### src/rtl/fifo_pkg.sv
`default_nettype none
// ============================================================================
// Module      : fifo_pkg
// Description : Shared definitions for the asynchronous FIFO pointer logic.
//               Holds the default address width and the Gray-code helper
//               functions that both the write and read sides use.
// Revision    : 1.0 - initial release
// ============================================================================
package fifo_pkg;

  // Default memory address width; the FIFO depth is 2**FIFO_ADDR_SIZE.
  localparam int FIFO_ADDR_SIZE = 4;

  // Widest pointer the helper functions handle.
  localparam int MAX_PTR_W = 32;

  // Binary to Gray. A zero-extended operand of any width up to MAX_PTR_W
  // yields its zero-extended Gray code, so one function serves every width.
  function automatic logic [MAX_PTR_W-1:0] bin2gray(input logic [MAX_PTR_W-1:0] bin);
    return bin ^ (bin >> 1);
  endfunction

  // Gray to binary by XOR prefix from the MSB down. The bits above the real
  // width are zero, so they do not disturb the result.
  function automatic logic [MAX_PTR_W-1:0] gray2bin(input logic [MAX_PTR_W-1:0] gray);
    logic [MAX_PTR_W-1:0] bin;
    bin[MAX_PTR_W-1] = gray[MAX_PTR_W-1];
    for (int i = MAX_PTR_W - 2; i >= 0; i--) begin
      bin[i] = bin[i+1] ^ gray[i];
    end
    return bin;
  endfunction

endpackage
`default_nettype wire

### src/rtl/gray2bin.sv
`default_nettype none
// ============================================================================
// Module      : gray2bin
// Description : Combinational Gray-to-binary converter (XOR prefix chain).
// Ports       : gray  in  W  Gray-coded value
//               bin   out W  binary equivalent
// Revision    : 1.0 - initial release
// ============================================================================
module gray2bin #(
  parameter int W = 5
) (
  input  logic [W-1:0] gray,
  output logic [W-1:0] bin
);

  assign bin[W-1] = gray[W-1];

  // Each binary bit is the XOR of all Gray bits at and above it.
  for (genvar i = 0; i < W - 1; i++) begin : g_bit
    assign bin[i] = bin[i+1] ^ gray[i];
  end

endmodule
`default_nettype wire

### src/rtl/wptr_full.sv
`default_nettype none
// ============================================================================
// Module      : wptr_full
// Description : Write-side pointer and full-flag controller for the async
//               FIFO. Keeps the binary write pointer (memory address) and the
//               Gray write pointer sent to the read domain, and produces a
//               registered full flag, a sticky overflow flag and, when the
//               WPTR_FULL_AFULL_EN macro is defined, almost-full and
//               fill-level outputs.
// Ports       : wclk      in  1            write clock
//               wrst_n    in  1            async active-low reset
//               winc      in  1            write request
//               wq2_rptr  in  ADDR_SIZE+1  synchronized Gray read pointer
//               wovf_clr  in  1            clears woverflow
//               wfull     out 1            registered full flag
//               waddr     out ADDR_SIZE    memory write address
//               wptr      out ADDR_SIZE+1  registered Gray write pointer
//               woverflow out 1            sticky write-while-full flag
//               wafull    out 1            almost-full (0 without macro)
//               wcount    out ADDR_SIZE+1  fill level (0 without macro)
// Macro       : WPTR_FULL_AFULL_EN enables wafull/wcount logic.
// Revision    : 1.0 - initial release
// ============================================================================
module wptr_full
  import fifo_pkg::*;
#(
  parameter int ADDR_SIZE   = FIFO_ADDR_SIZE,
  parameter int AFULL_LEVEL = 2**ADDR_SIZE - 2
) (
  input  logic                 wclk,
  input  logic                 wrst_n,
  input  logic                 winc,
  input  logic [ADDR_SIZE:0]   wq2_rptr,
  input  logic                 wovf_clr,
  output logic                 wfull,
  output logic [ADDR_SIZE-1:0] waddr,
  output logic [ADDR_SIZE:0]   wptr,
  output logic                 woverflow,
  output logic                 wafull,
  output logic [ADDR_SIZE:0]   wcount
);

  localparam int PTR_W = ADDR_SIZE + 1;

  logic [ADDR_SIZE:0] wbin;
  logic [ADDR_SIZE:0] wbinnext;
  logic [ADDR_SIZE:0] wgraynext;
  logic               wfull_val;
  logic               winc_ok;

  assign winc_ok   = winc & ~wfull;
  assign wbinnext  = wbin + {{ADDR_SIZE{1'b0}}, winc_ok};
  assign wgraynext = (wbinnext >> 1) ^ wbinnext;

  // Full when the next write pointer has lapped the read pointer once: in
  // Gray code that means the top two bits differ and the rest match.
  assign wfull_val = (wgraynext == {~wq2_rptr[ADDR_SIZE:ADDR_SIZE-1],
                                    wq2_rptr[ADDR_SIZE-2:0]});

  assign waddr = wbin[ADDR_SIZE-1:0];

  always_ff @(posedge wclk or negedge wrst_n) begin
    if (!wrst_n) begin
      wbin      <= '0;
      wptr      <= '0;
      wfull     <= 1'b0;
      woverflow <= 1'b0;
    end else begin
      wbin  <= wbinnext;
      wptr  <= wgraynext;
      wfull <= wfull_val;
      // Set has priority so a rejected write is never hidden by a clear.
      if (winc & wfull)
        woverflow <= 1'b1;
      else if (wovf_clr)
        woverflow <= 1'b0;
    end
  end

`ifdef WPTR_FULL_AFULL_EN
  localparam logic [ADDR_SIZE:0] AFULL_THR = AFULL_LEVEL[ADDR_SIZE:0];

  logic [ADDR_SIZE:0] rbin_sync;
  logic [ADDR_SIZE:0] wlvl;

  gray2bin #(.W(PTR_W)) u_rptr_g2b (
    .gray (wq2_rptr),
    .bin  (rbin_sync)
  );

  // Modulo subtraction gives 0..2**ADDR_SIZE because the pointers never
  // drift apart by more than one lap.
  assign wlvl = wbinnext - rbin_sync;

  always_ff @(posedge wclk or negedge wrst_n) begin
    if (!wrst_n) begin
      wcount <= '0;
      wafull <= 1'b0;
    end else begin
      wcount <= wlvl;
      wafull <= (wlvl >= AFULL_THR);
    end
  end
`else
  logic unused_afull_level;

  assign unused_afull_level = (AFULL_LEVEL > PTR_W);
  assign wcount = '0;
  assign wafull = 1'b0;
`endif

endmodule
`default_nettype wire
### config.mk
export PLATFORM = asap7
export DESIGN_NAME = wptr_full
export DESIGN_NICKNAME = d
export VERILOG_FILES = /design/src/rtl/fifo_pkg.sv /design/src/rtl/gray2bin.sv /design/src/rtl/wptr_full.sv
export SDC_FILE = /design/constraint.sdc
export NUM_CORES = 1
export LEC_CHECK = 0
export BUFFER_PORTS_ARGS = -buffer_cell BUFx2_ASAP7_75t_R
export CORE_MARGIN = 1
export CORE_UTILIZATION = 45
export CORNER = BC
export DETAILED_ROUTE_END_ITERATION = 10
export PLACE_DENSITY = 0.79
export SLEW_MARGIN = 40
export SYNTH_ARGS = -nofsm -noshare
export SYNTH_HDL_FRONTEND = slang
export SYNTH_SLANG_ARGS = --single-unit
### constraint.sdc
# times in ps, capacitances in fF
create_clock -name wclk -period 170 [get_ports wclk]
set_input_delay 34 -clock wclk [delete_from_list [all_inputs] [get_ports wclk]]
set_output_delay 34 -clock wclk [all_outputs]
set_load 0.5 [all_outputs]
==> results of run 1 <==
worst max-delay path, stage by stage (launching register included):
cell	delay (ps)
DFFASRHQNx1	51
NAND2x1	23
OA21x2	22
XNOR2x2	23
XNOR2x1	17
AND5x2	28
registers in the layout, summed over array words and instances (netlist names):
signal and flops:
wbin 5, wptr 4, wfull 1, woverflow 1
metrics by stage:
| stage | cells | TNS (ps) | hold slack [ps] |
|---|---|---|---|
| global placement | 138 | -6.04 | 38.7 |
| detailed placement | 138 | -7.48 | 38.7 |
| global route | 142 | -11.6 | 2.10 |
| floorplan | 84 | -5.63 | 17.1 |
| finish | 142 | -7.81 | 2.24 |
| CTS | 142 | -8.04 | 2.77 |
layout by cell type, fill, tap and decap left out, types with 2 or more instances in the layout:
cell type     n
AND2x2        3
AND4x1        4
BUFx2        23
BUFx3        10
DFFASRHQNx1  11
INVx1        14
NAND2x1       2
NOR2x1        3
OA21x2        2
OR4x1         2
TIEHIx1      11
TIELOx1       6
XNOR2x1       2
XNOR2x2       7
cells by family after synthesis:
kind of cell,Yosys count
buffers and inverters,21
and+or+nand+nor,20
DFF,11
xor gates and xnor gates,9
AOI/OAI and AO/OA,6
other,2
power by group:
| group | switching, mW | leakage, nW | total, mW | internal [mW] |
|---|---|---|---|---|
| Sequential | 0.0303 | 1.28 | 0.201 | 0.171 |
| Combinational | 0.175 | 5.28 | 0.431 | 0.256 |
| Clock | 0.0344 | 0.174 | 0.0656 | 0.0312 |
final timing paths:
kind / depth (start not counted) / to
max in group asynchronous: 1 / wbin[0]$_DFF_PN0_
max: 5 / wfull$_DFF_PN0_
min in group wclk: 2 / woverflow$_DFFE_PN0P_
min: 1 / woverflow$_DFFE_PN0P_
max reg2reg: 5 / wfull$_DFF_PN0_
min reg2reg: 2 / woverflow$_DFFE_PN0P_
timing repair:
action                                  CTS  global route
setup buffers                             0             0
endpoints found under the hold margin     0             0
pin swaps                                 6             0
endpoints found under the setup margin    1             1
cell type report:
| cell class | instances | area, sq um |
|---|---|---|
| flip-flops and latches | 11 | 4.17 |
| fillers | 104 | 6.46 |
| inverters | 14 | 0.612 |
| tie cells | 17 | 0.744 |
| well taps | 32 | 0.933 |
| clock buffers | 4 | 0.292 |
| repair buffers | 29 | 2.26 |
| multi-input cells | 35 | 4.36 |
per-layer routing:
metal / up-vias / part of all wire [%] / track usage [%]
M7: - / 0 / 0
M4: 22 / 11 / 1.94
M6: 0 / 0 / 0
M1: 274 / - / -
M2: 358 / 28 / 8.57
M5: 0 / 10 / 5.17
M3: 39 / 50 / 10.8
==> impl_summary.txt, run 1 <==
----------------------------------------------------
[Worst setup path]
  Path type of the worst setup path ... flip-flop to flip-flop
  Required @ worst endpoint ... 189 ps
  Reg-to-reg startpoint ... wfull$_DFF_PN0_
  Largest fanout on the critical path ... 5
  Launch point of the worst path ... wfull$_DFF_PN0_
  Register-to-register setup slack ... -8 ps
  Startpoint class of the critical path ... flip-flop
  Crit path capture type ... flip-flop
  CP Data Arrival Time ... 196 ps

[Die]
  Height of the chip ... 6.65 um
  Floorplan die area ... 44.2 sq um
  Die outline width ... 6.65 um
  Core area ... 19.8 sq um
  Effective utilization at floorplan ... 49.1%
  I/O pin count ... 26
  Number of placement rows ... 16

[Job]
  Max-cap violations ... 0

[Synthesis]
  Share of async-settable or async-resettable flops after synthesis ... 100%
  Post-synthesis xor/xnor area fraction ... 15.1%
  Share of synthesized cell area in full adder, half adder and majority cells ... 0%
  Cell count after synthesis ... 69
  Count of different cell masters after synthesis ... 23
  Top cells by instance count after synthesis ... INVx1 (14), DFFASRHQNx1 (11), BUFx2 (7), XNOR2x2 (7), AND4x1 (4)
  Simple logic cell fraction of the synthesized area ... 21.4%
  Largest area contributor in the synthesized netlist ... DFFASRHQNx1
  Most numerous cell in the Yosys netlist ... INVx1
  Share of the synthesized area in compound gates (AO/OA/AOI/OAI) ... 8.23%
  Leading cell types by total area after synthesis ... DFFASRHQNx1 (43%), XNOR2x2 (12%), INVx1 (6.3%)
  Avg Cell Area, Syn ... 0.141 sq um
  Count of state elements after synthesis ... 11
  Sequential share of the synthesized area ... 42.8%
  Count of synthesis-stage warnings from yosys ... 1
  Cell area after synthesis ... 9.74 sq um
  Post-synth top area share ... 42.8%
  Most frequently used flop master after synthesis ... DFFASRHQNx1
  Largest family of logic cells by synthesized area ... simple AND/OR/NAND/NOR gates

[Clock tree]
  Root buf cell ... BUFx2
  Number of buffers created by CTS ... 3
  H-tree depth ... 1
  Worst skew pair latency ... 30 ps
  Longest Clk Path Bufs ... 2
  Clock-pin slew reported for the worst setup and hold paths after clock tree synthesis ... 16 ps
  TritonCTS clock tree ... done
  Sink Count ... 11
  Total of cells resized after clock tree synthesis ... 0
  Post-CTS Hold Fix Bufs ... 0

[Power and ir drop]
  Pwr per Cell Area ... 52200 nW/um^2
  Leakage component of the power ... 6.73 nW
  Worst vdd ir ... 15300 uV
  Total power ... 0.698 mW

[Timing]
  Slew at the pin with the worst max-slew slack ... 34.5 ps
  Minimum clock period after layout ... 178 ps
  Worst Clk Skew ... 1.53 ps
  Fraction of the cycle the final worst path needs ... 105%
  Final critical-path setup slack ... -7.81 ps
  RSZ-0062 raised after global routing ... yes
  # setup viols final ... 1
  Relative slew slack ... 89.2%
  Number of slew-limit violations in the final report ... 0
  Final Hold Viols ... 0
  Top achievable clock speed ... 5.62 GHz

[Drt]
  Wire length per cell after detailed routing ... 1.27 um
  Vias post-DR ... 693
  Via density per instance ... 4.88
  Total length of routed M4 wires ... 20 um
  Number of optimization iterations in the first detailed-route pass ... 2
  DRC violation count after routing ... 0
  Post-route antenna net violation count ... 0
  M2 layer wirelength in the final routing ... 51 um
  DR iter-0 viols ... 8
  Detailed-route wire length ... 181 um
  M3 wire length ... 91 um

[GRT]
  First-pass GRT wire length ... 278 um
  Total global-route track usage ... 5.33%
  Maximum number of pins on one net before global-route repair ... 12
  Number of global-route vias before repair ... 690
  Total congestion overflow after global routing ... 0

[Layout]
  Final Util ... 67.4%
  Area growth from synthesis to layout ... 37.3%
  Final #Nets ... 120
  Antenna Diode Count ... 0
  Share of cells above drive strength 1 ... 45.5%
  Final design instance area without fill ... 13.4 sq um

[Placement]
  Buffers added on ports ... 19
  Worst slack after detailed placement ... -7.48 ps
  Post-detailed-placement half-perimeter wirelength ... 152 um
  Weighted congestion at the end of routability-driven global placement ... 0.508
  DP Area ... 13.1 sq um

[Min path]
  Path type of the worst min-delay path ... input port to asynchronous set/reset pin

[Status]
  Violations in the final reports ... setup timing
  Status ... finished, violations left

----------------------------------------------------
Note: power is estimated with default switching activity, not from simulation.
==> run 2: changes to the inputs <==
--- a/config.mk
+++ b/config.mk
@@ -7,10 +7,11 @@
 export LEC_CHECK = 0
 export BUFFER_PORTS_ARGS = -buffer_cell BUFx2_ASAP7_75t_R
 export CORE_MARGIN = 1
-export CORE_UTILIZATION = 45
+export CORE_UTILIZATION = 53
 export CORNER = BC
 export DETAILED_ROUTE_END_ITERATION = 10
-export PLACE_DENSITY = 0.79
+export PLACE_DENSITY = 0.87
+export SETUP_SLACK_MARGIN = 30.0
 export SLEW_MARGIN = 40
 export SYNTH_ARGS = -nofsm -noshare
 export SYNTH_HDL_FRONTEND = slang
==> constraint.sdc (replaced) <==
# times in ps, capacitances in fF
create_clock -name wclk -period 220 [get_ports wclk]
set_input_delay 44 -clock wclk [delete_from_list [all_inputs] [get_ports wclk]]
set_output_delay 44 -clock wclk [all_outputs]
set_load 0.5 [all_outputs]
==> run 2 against run 1 <==
Effect of this change:
- the run now ends clean
- utilization up 5.5 points
- final cell count down 8.5%
- flip-flop and latch count unchanged
- clock skew up 1.0 ps
- sequential share of layout area up 2.3 points
- non-clock buffer count down 10
- critical endpoint unchanged
==> impl_summary.txt, run 2 (synthesized netlist as in run 1, its figures left out) <==
----------------------------------------------------
[Layout]
  Final #Nets ... 110
  Antenna Diode Count ... 0
  Leading cell types in the layout, fill and taps excluded ... BUFx2 (23), INVx1 (14), DFFASRHQNx1 (11), TIEHIx1 (11), XNOR2x2 (7)
  Area occupied by multi-input gates ... 4.36 sq um
  Largest register FFs ... 5
  Final Util ... 72.9%
  Register with the highest flop count ... wbin
  Most common library cell in the layout ignoring fill and taps ... BUFx2
  Largest registers ranked by flip-flop count ... wbin x5, wptr x4
  FILL cells ... 100
  Area growth from synthesis to layout ... 27.7%
  Share of cells above drive strength 1 ... 40.0%
  FF/Latch Area ... 4.17 sq um

[Die]
  Effective utilization at floorplan ... 57.1%
  Height of the chip ... 6.29 um
  Core area ... 17.1 sq um
  I/O pin count ... 26
  Die outline width ... 6.29 um
  Floorplan die area ... 39.5 sq um
  Number of placement rows ... 15

[Worst setup path]
  Depth of the worst register-to-register path ... 5
  Launch point of the worst path ... wbin[0]$_DFF_PN0_
  Required @ worst endpoint ... 237 ps
  Worst setup path end ... wfull$_DFF_PN0_
  Startpoint class of the critical path ... flip-flop
  CP Data Arrival Time ... 202 ps
  Largest fanout on the critical path ... 5
  Register-to-register setup slack ... 35 ps
  Path type of the worst setup path ... flip-flop to flip-flop
  Crit path capture type ... flip-flop
  End of the worst register-to-register path ... wfull$_DFF_PN0_
  Reg-to-reg startpoint ... wbin[0]$_DFF_PN0_

[Clock tree]
  H-tree depth ... 1
  Longest Clk Path Bufs ... 2
  Total of cells resized after clock tree synthesis ... 0
  Clock-pin slew reported for the worst setup and hold paths after clock tree synthesis ... 17 ps
  Post-CTS Hold Fix Bufs ... 0
  Setup repair bufs after CTS ... 0
  Sink Count ... 11
  Root buf cell ... BUFx2
  TritonCTS clock tree ... done
  Number of buffers created by CTS ... 3
  Worst skew pair latency ... 30 ps

[Power and ir drop]
  Power Internal ... 0.318 mW
  Worst vdd ir ... 8490 uV
  Switching portion of total power ... 36.0%
  Pwr per Cell Area ... 39900 nW/um^2
  Net Switching ... 0.179 mW
  Combinational share of power ... 56.0%
  Leakage component of the power ... 5.96 nW
  Power share of the sequential group ... 34.0%
  Fraction of power consumed by the clock network ... 10.0%
  Total power ... 0.497 mW

[Drt]
  Post-route antenna net violation count ... 0
  Detailed-route wire length ... 192 um
  Via density per instance ... 5.26
  DR iter-0 viols ... 21
  Number of optimization iterations in the first detailed-route pass ... 2
  Total length of routed M4 wires ... 19 um
  Vias post-DR ... 684
  DRC violation count after routing ... 0
  M2 layer wirelength in the final routing ... 62 um
  Wire length per cell after detailed routing ... 1.48 um
  M3 wire length ... 96 um

[Timing]
  Worst Clk Skew ... 2.52 ps
  Fraction of the cycle the final worst path needs ... 84.3%
  Final Hold Viols ... 0
  Minimum clock period after layout ... 185 ps
  Relative slew slack ... 86.4%
  Setup TNS Final ... 0 ps
  # setup viols final ... 0
  Slew at the pin with the worst max-slew slack ... 43.7 ps
  Number of slew-limit violations in the final report ... 0
  Top achievable clock speed ... 5.39 GHz
  RSZ-0062 raised after global routing ... no

[GRT]
  Number of global-route vias before repair ... 664
  Total congestion overflow after global routing ... 0
  Total global-route track usage ... 5.97%
  Maximum number of pins on one net before global-route repair ... 12
  First-pass GRT wire length ... 298 um

[Placement]
  Buffers added on ports ... 19
  Post-detailed-placement half-perimeter wirelength ... 155 um
  Weighted congestion at the end of routability-driven global placement ... 0.504

[Min path]
  Path type of the worst min-delay path ... input port to asynchronous set/reset pin

[Job]
  Max-cap violations ... 0

[Status]
  Status ... finished clean

----------------------------------------------------
-- run 2: power groups by stage --
stage | Sequential, mW | Combinational [mW] | Clock (mW)
finish | 0.169 | 0.278 | 0.0497
global route | 0.171 | 0.289 | 0.0524
CTS | 0.169 | 0.279 | 0.0500
detailed placement | 0.170 | 0.277 | 0
global placement | 0.168 | 0.273 | 0
floorplan | 0.159 | 0.227 | 0
-- run 2: worst min-delay path by stage --
stage / from / end / slack, ps / cells after the start
3_5_place_dp: wrst_n / wptr[3]$_DFF_PN0_ / 49 / 1
3_3_place_gp: woverflow$_DFFE_PN0P_ / woverflow$_DFFE_PN0P_ / 48 / 2
5_1_grt: wrst_n / wbin[4]$_DFF_PN0_ / 13 / 1
6_report: wrst_n / wbin[2]$_DFF_PN0_ / 12 / 1
4_1_cts: wrst_n / wbin[4]$_DFF_PN0_ / 14 / 1
2_1_floorplan: wrst_n / wbin[0]$_DFF_PN0_ / 27 / 0
-- run 2: critical path, stage by stage, from the launching register on --
cell         delay, ps
DFFASRHQNx1         54
OR2x2               27
OA21x2              21
XNOR2x2             24
XNOR2x1             17
AND5x2              29
-- run 2: area by class of cell --
| type | count | share of cell area [%] |
|---|---|---|
| sequential | 11 | 33.5 |
| tie | 17 | 5.98 |
| timing repair buffer | 19 | 11.1 |
| multi-input combinational | 35 | 35.1 |
| tap | 30 | 7.03 |
| inverter | 14 | 4.92 |
| clock buffer | 4 | 2.34 |
-- run 2: metal layers --
metal,up-vias,share of wire (%),track usage [%]
M2,355,32,11.6
M6,0,0,0
M7,-,0,0
M4,19,9.9,2.68
M1,254,-,-
M3,56,50,11.5
M5,0,6.8,3.58
-- run 2: stage by stage --
stage	hold slack (ps)	setup WS, ps	cells	instance area, sq um
floorplan	27.1	42.8	84	10.4
global placement	47.7	38.1	126	12.1
detailed placement	48.7	37.1	126	12.1
CTS	13.7	34.5	130	12.4
global route	13.1	30.7	130	12.4
finish	12.5	34.6	130	12.4
==> run 3: changes to the inputs <==
--- a/config.mk
+++ b/config.mk
@@ -7,10 +7,10 @@
 export LEC_CHECK = 0
 export BUFFER_PORTS_ARGS = -buffer_cell BUFx2_ASAP7_75t_R
 export CORE_MARGIN = 1
-export CORE_UTILIZATION = 53
+export CORE_UTILIZATION = 45
 export CORNER = BC
 export DETAILED_ROUTE_END_ITERATION = 10
-export PLACE_DENSITY = 0.87
+export PLACE_DENSITY = 0.79
 export SETUP_SLACK_MARGIN = 30.0
 export SLEW_MARGIN = 40
 export SYNTH_ARGS = -nofsm -noshare
==> constraint.sdc (replaced) <==
# times in ps, capacitances in fF
create_clock -name wclk -period 160 [get_ports wclk]
set_input_delay 32 -clock wclk [delete_from_list [all_inputs] [get_ports wclk]]
set_output_delay 32 -clock wclk [all_outputs]
set_load 0.5 [all_outputs]
==> run 3 against run 2 <==
Effect of this change:
- the run now ends with setup timing unresolved
- clock skew down 0.87 ps
- die area up 12%
- sequential power up 27%
- cell area up 14%
- count of clock-buffer cells in the layout unchanged
- first-iteration DRC count down 100%
- critical path type unchanged
==> impl_summary.txt, run 3 (synthesized netlist as in run 1, its figures left out) <==
----------------------------------------------------
[Status]
  Status ... finished, violations left
  Violations in the final reports ... setup timing

[Layout]
  Antenna Diode Count ... 0
  Final #Nets ... 127
  Leading cell types in the layout, fill and taps excluded ... BUFx3 (23), BUFx2 (17), INVx1 (11), DFFASRHQNx1 (11), TIEHIx1 (11)
  Register with the highest flop count ... wbin
  Final design instance area without fill ... 14.2 sq um
  Largest register FFs ... 5
  FILL cells ... 108
  Largest registers ranked by flip-flop count ... wbin x5, wptr x4
  Share of cells above drive strength 1 ... 51.3%
  Area growth from synthesis to layout ... 45.5%
  Most common library cell in the layout ignoring fill and taps ... BUFx3

[Clock tree]
  Longest Clk Path Bufs ... 2
  Worst skew pair latency ... 30 ps
  H-tree depth ... 1
  TritonCTS clock tree ... done
  Number of buffers created by CTS ... 3
  Clock-pin slew reported for the worst setup and hold paths after clock tree synthesis ... 16 ps
  Post-CTS Hold Fix Bufs ... 0
  Sink Count ... 11
  Root buf cell ... BUFx2

[Worst setup path]
  Register-to-register setup slack ... -19 ps
  Depth of the worst register-to-register path ... 5
  Reg-to-reg startpoint ... wfull$_DFF_PN0_
  CP Data Arrival Time ... 198 ps
  Startpoint class of the critical path ... flip-flop
  End of the worst register-to-register path ... wfull$_DFF_PN0_
  Required @ worst endpoint ... 178 ps
  Largest fanout on the critical path ... 5
  Path type of the worst setup path ... flip-flop to flip-flop
  Crit path capture type ... flip-flop

[Timing]
  Relative slew slack ... 89.0%
  Minimum clock period after layout ... 179 ps
  Top achievable clock speed ... 5.58 GHz
  Slew at the pin with the worst max-slew slack ... 35.2 ps
  Final Hold Viols ... 0
  RSZ-0062 raised after global routing ... yes
  # setup viols final ... 2
  Worst Clk Skew ... 1.65 ps
  Worst hold slack ... 0.943 ps
  Number of slew-limit violations in the final report ... 0
  Final critical-path setup slack ... -19.4 ps
  Fraction of the cycle the final worst path needs ... 112%
  Setup TNS Final ... -21.0 ps

[Placement]
  Buffers added on ports ... 19
  Worst slack after detailed placement ... -16.2 ps
  DP Area ... 13.3 sq um
  Weighted congestion at the end of routability-driven global placement ... 0.470
  Post-detailed-placement half-perimeter wirelength ... 156 um

[Die]
  Die outline width ... 6.65 um
  Effective utilization at floorplan ... 49.1%
  Height of the chip ... 6.65 um
  I/O pin count ... 26
  Core area ... 19.8 sq um
  Floorplan die area ... 44.2 sq um
  Number of placement rows ... 16

[Power and ir drop]
  Power Internal ... 0.540 mW
  Combinational share of power ... 65.1%
  Leakage component of the power ... 7.58 nW
  Power share of the sequential group ... 26.5%
  Worst vdd ir ... 16000 uV
  Switching portion of total power ... 33.4%
  Fraction of power consumed by the clock network ... 8.5%
  Pwr per Cell Area ... 57200 nW/um^2
  Net Switching ... 0.271 mW

[GRT]
  Total global-route track usage ... 5.74%
  First-pass GRT wire length ... 303 um
  Number of global-route vias before repair ... 746
  Total congestion overflow after global routing ... 0
  Maximum number of pins on one net before global-route repair ... 12

[Drt]
  DRC violation count after routing ... 0
  Vias post-DR ... 758
  Detailed-route wire length ... 194 um
  Total length of routed M4 wires ... 22 um
  DR iter-0 viols ... 0
  Post-route antenna net violation count ... 0
  Number of optimization iterations in the first detailed-route pass ... 1
  Via density per instance ... 5.09
  Wire length per cell after detailed routing ... 1.30 um
  M3 wire length ... 102 um
  M2 layer wirelength in the final routing ... 56 um

[Job]
  Max-cap violations ... 0

[Min path]
  Path type of the worst min-delay path ... input port to asynchronous set/reset pin

----------------------------------------------------
-- run 3: power by group through the flow --
stage                     Sequential [mW]  Clock, mW  Combinational (mW)
after floorplan                     0.219          0               0.312
after global placement              0.213          0               0.476
after detailed placement            0.215          0               0.480
after CTS                           0.215     0.0692               0.517
after global routing                0.218     0.0734               0.546
final                               0.215     0.0685               0.528
-- run 3: worst max path at each step --
stage | startpoint | to | slack, ps | cells after the start
2_1_floorplan | wbin[0]$_DFF_PN0_ | wfull$_DFF_PN0_ | -16 | 5
3_3_place_gp | wfull$_DFF_PN0_ | wfull$_DFF_PN0_ | -12 | 5
3_5_place_dp | wfull$_DFF_PN0_ | wfull$_DFF_PN0_ | -16 | 5
4_1_cts | wfull$_DFF_PN0_ | wfull$_DFF_PN0_ | -18 | 5
5_1_grt | wfull$_DFF_PN0_ | wfull$_DFF_PN0_ | -23 | 5
6_report | wfull$_DFF_PN0_ | wfull$_DFF_PN0_ | -19 | 5
-- run 3: routing by layer --
| layer | GRT usage [%] | vias to the layer above | share of wire (%) |
|---|---|---|---|
| M5 | 3.58 | 0 | 6.2 |
| M7 | 0 | - | 0 |
| M3 | 12.3 | 59 | 53 |
| M4 | 2.52 | 19 | 11 |
| M6 | 0 | 0 | 0 |
| M2 | 9.71 | 393 | 29 |
| M1 | - | 287 | - |
-- run 3: final cells by class --
| type | count | area, sq um | area share [%] |
|---|---|---|---|
| multi-input cells | 35 | 4.42 | 31.2 |
| flip-flops and latches | 11 | 4.17 | 29.4 |
| repair buffers | 36 | 2.96 | 20.9 |
| well taps | 32 | 0.933 | 6.58 |
| tie cells | 17 | 0.744 | 5.25 |
| inverters | 14 | 0.656 | 4.63 |
| clock buffers | 4 | 0.292 | 2.06 |
-- run 3: through the flow --
stage	power (mW)	utilization, %	std cells
2_1_floorplan	0.531	-	84
3_3_place_gp	0.689	67.3	141
3_5_place_dp	0.695	67.3	141
4_1_cts	0.801	70.6	147
5_1_grt	0.837	71.5	149
6_report	0.811	71.5	149
-- run 3: timing repair --
item | in CTS | in global routing
setup endpoints to repair | 12 | 13
setup buffers | 2 | 2
pin swaps | 2 | 2
gates resized for setup | 10 | 0
cloned | 0 | 0
-- run 3: worst max-delay path, cell delays in order (launching register included) --
cell and delay [ps]:
DFFASRHQNx1 50, NAND2x1 22, AND2x2 20, XNOR2x2 26
XNOR2x2 21, AND5x2 27
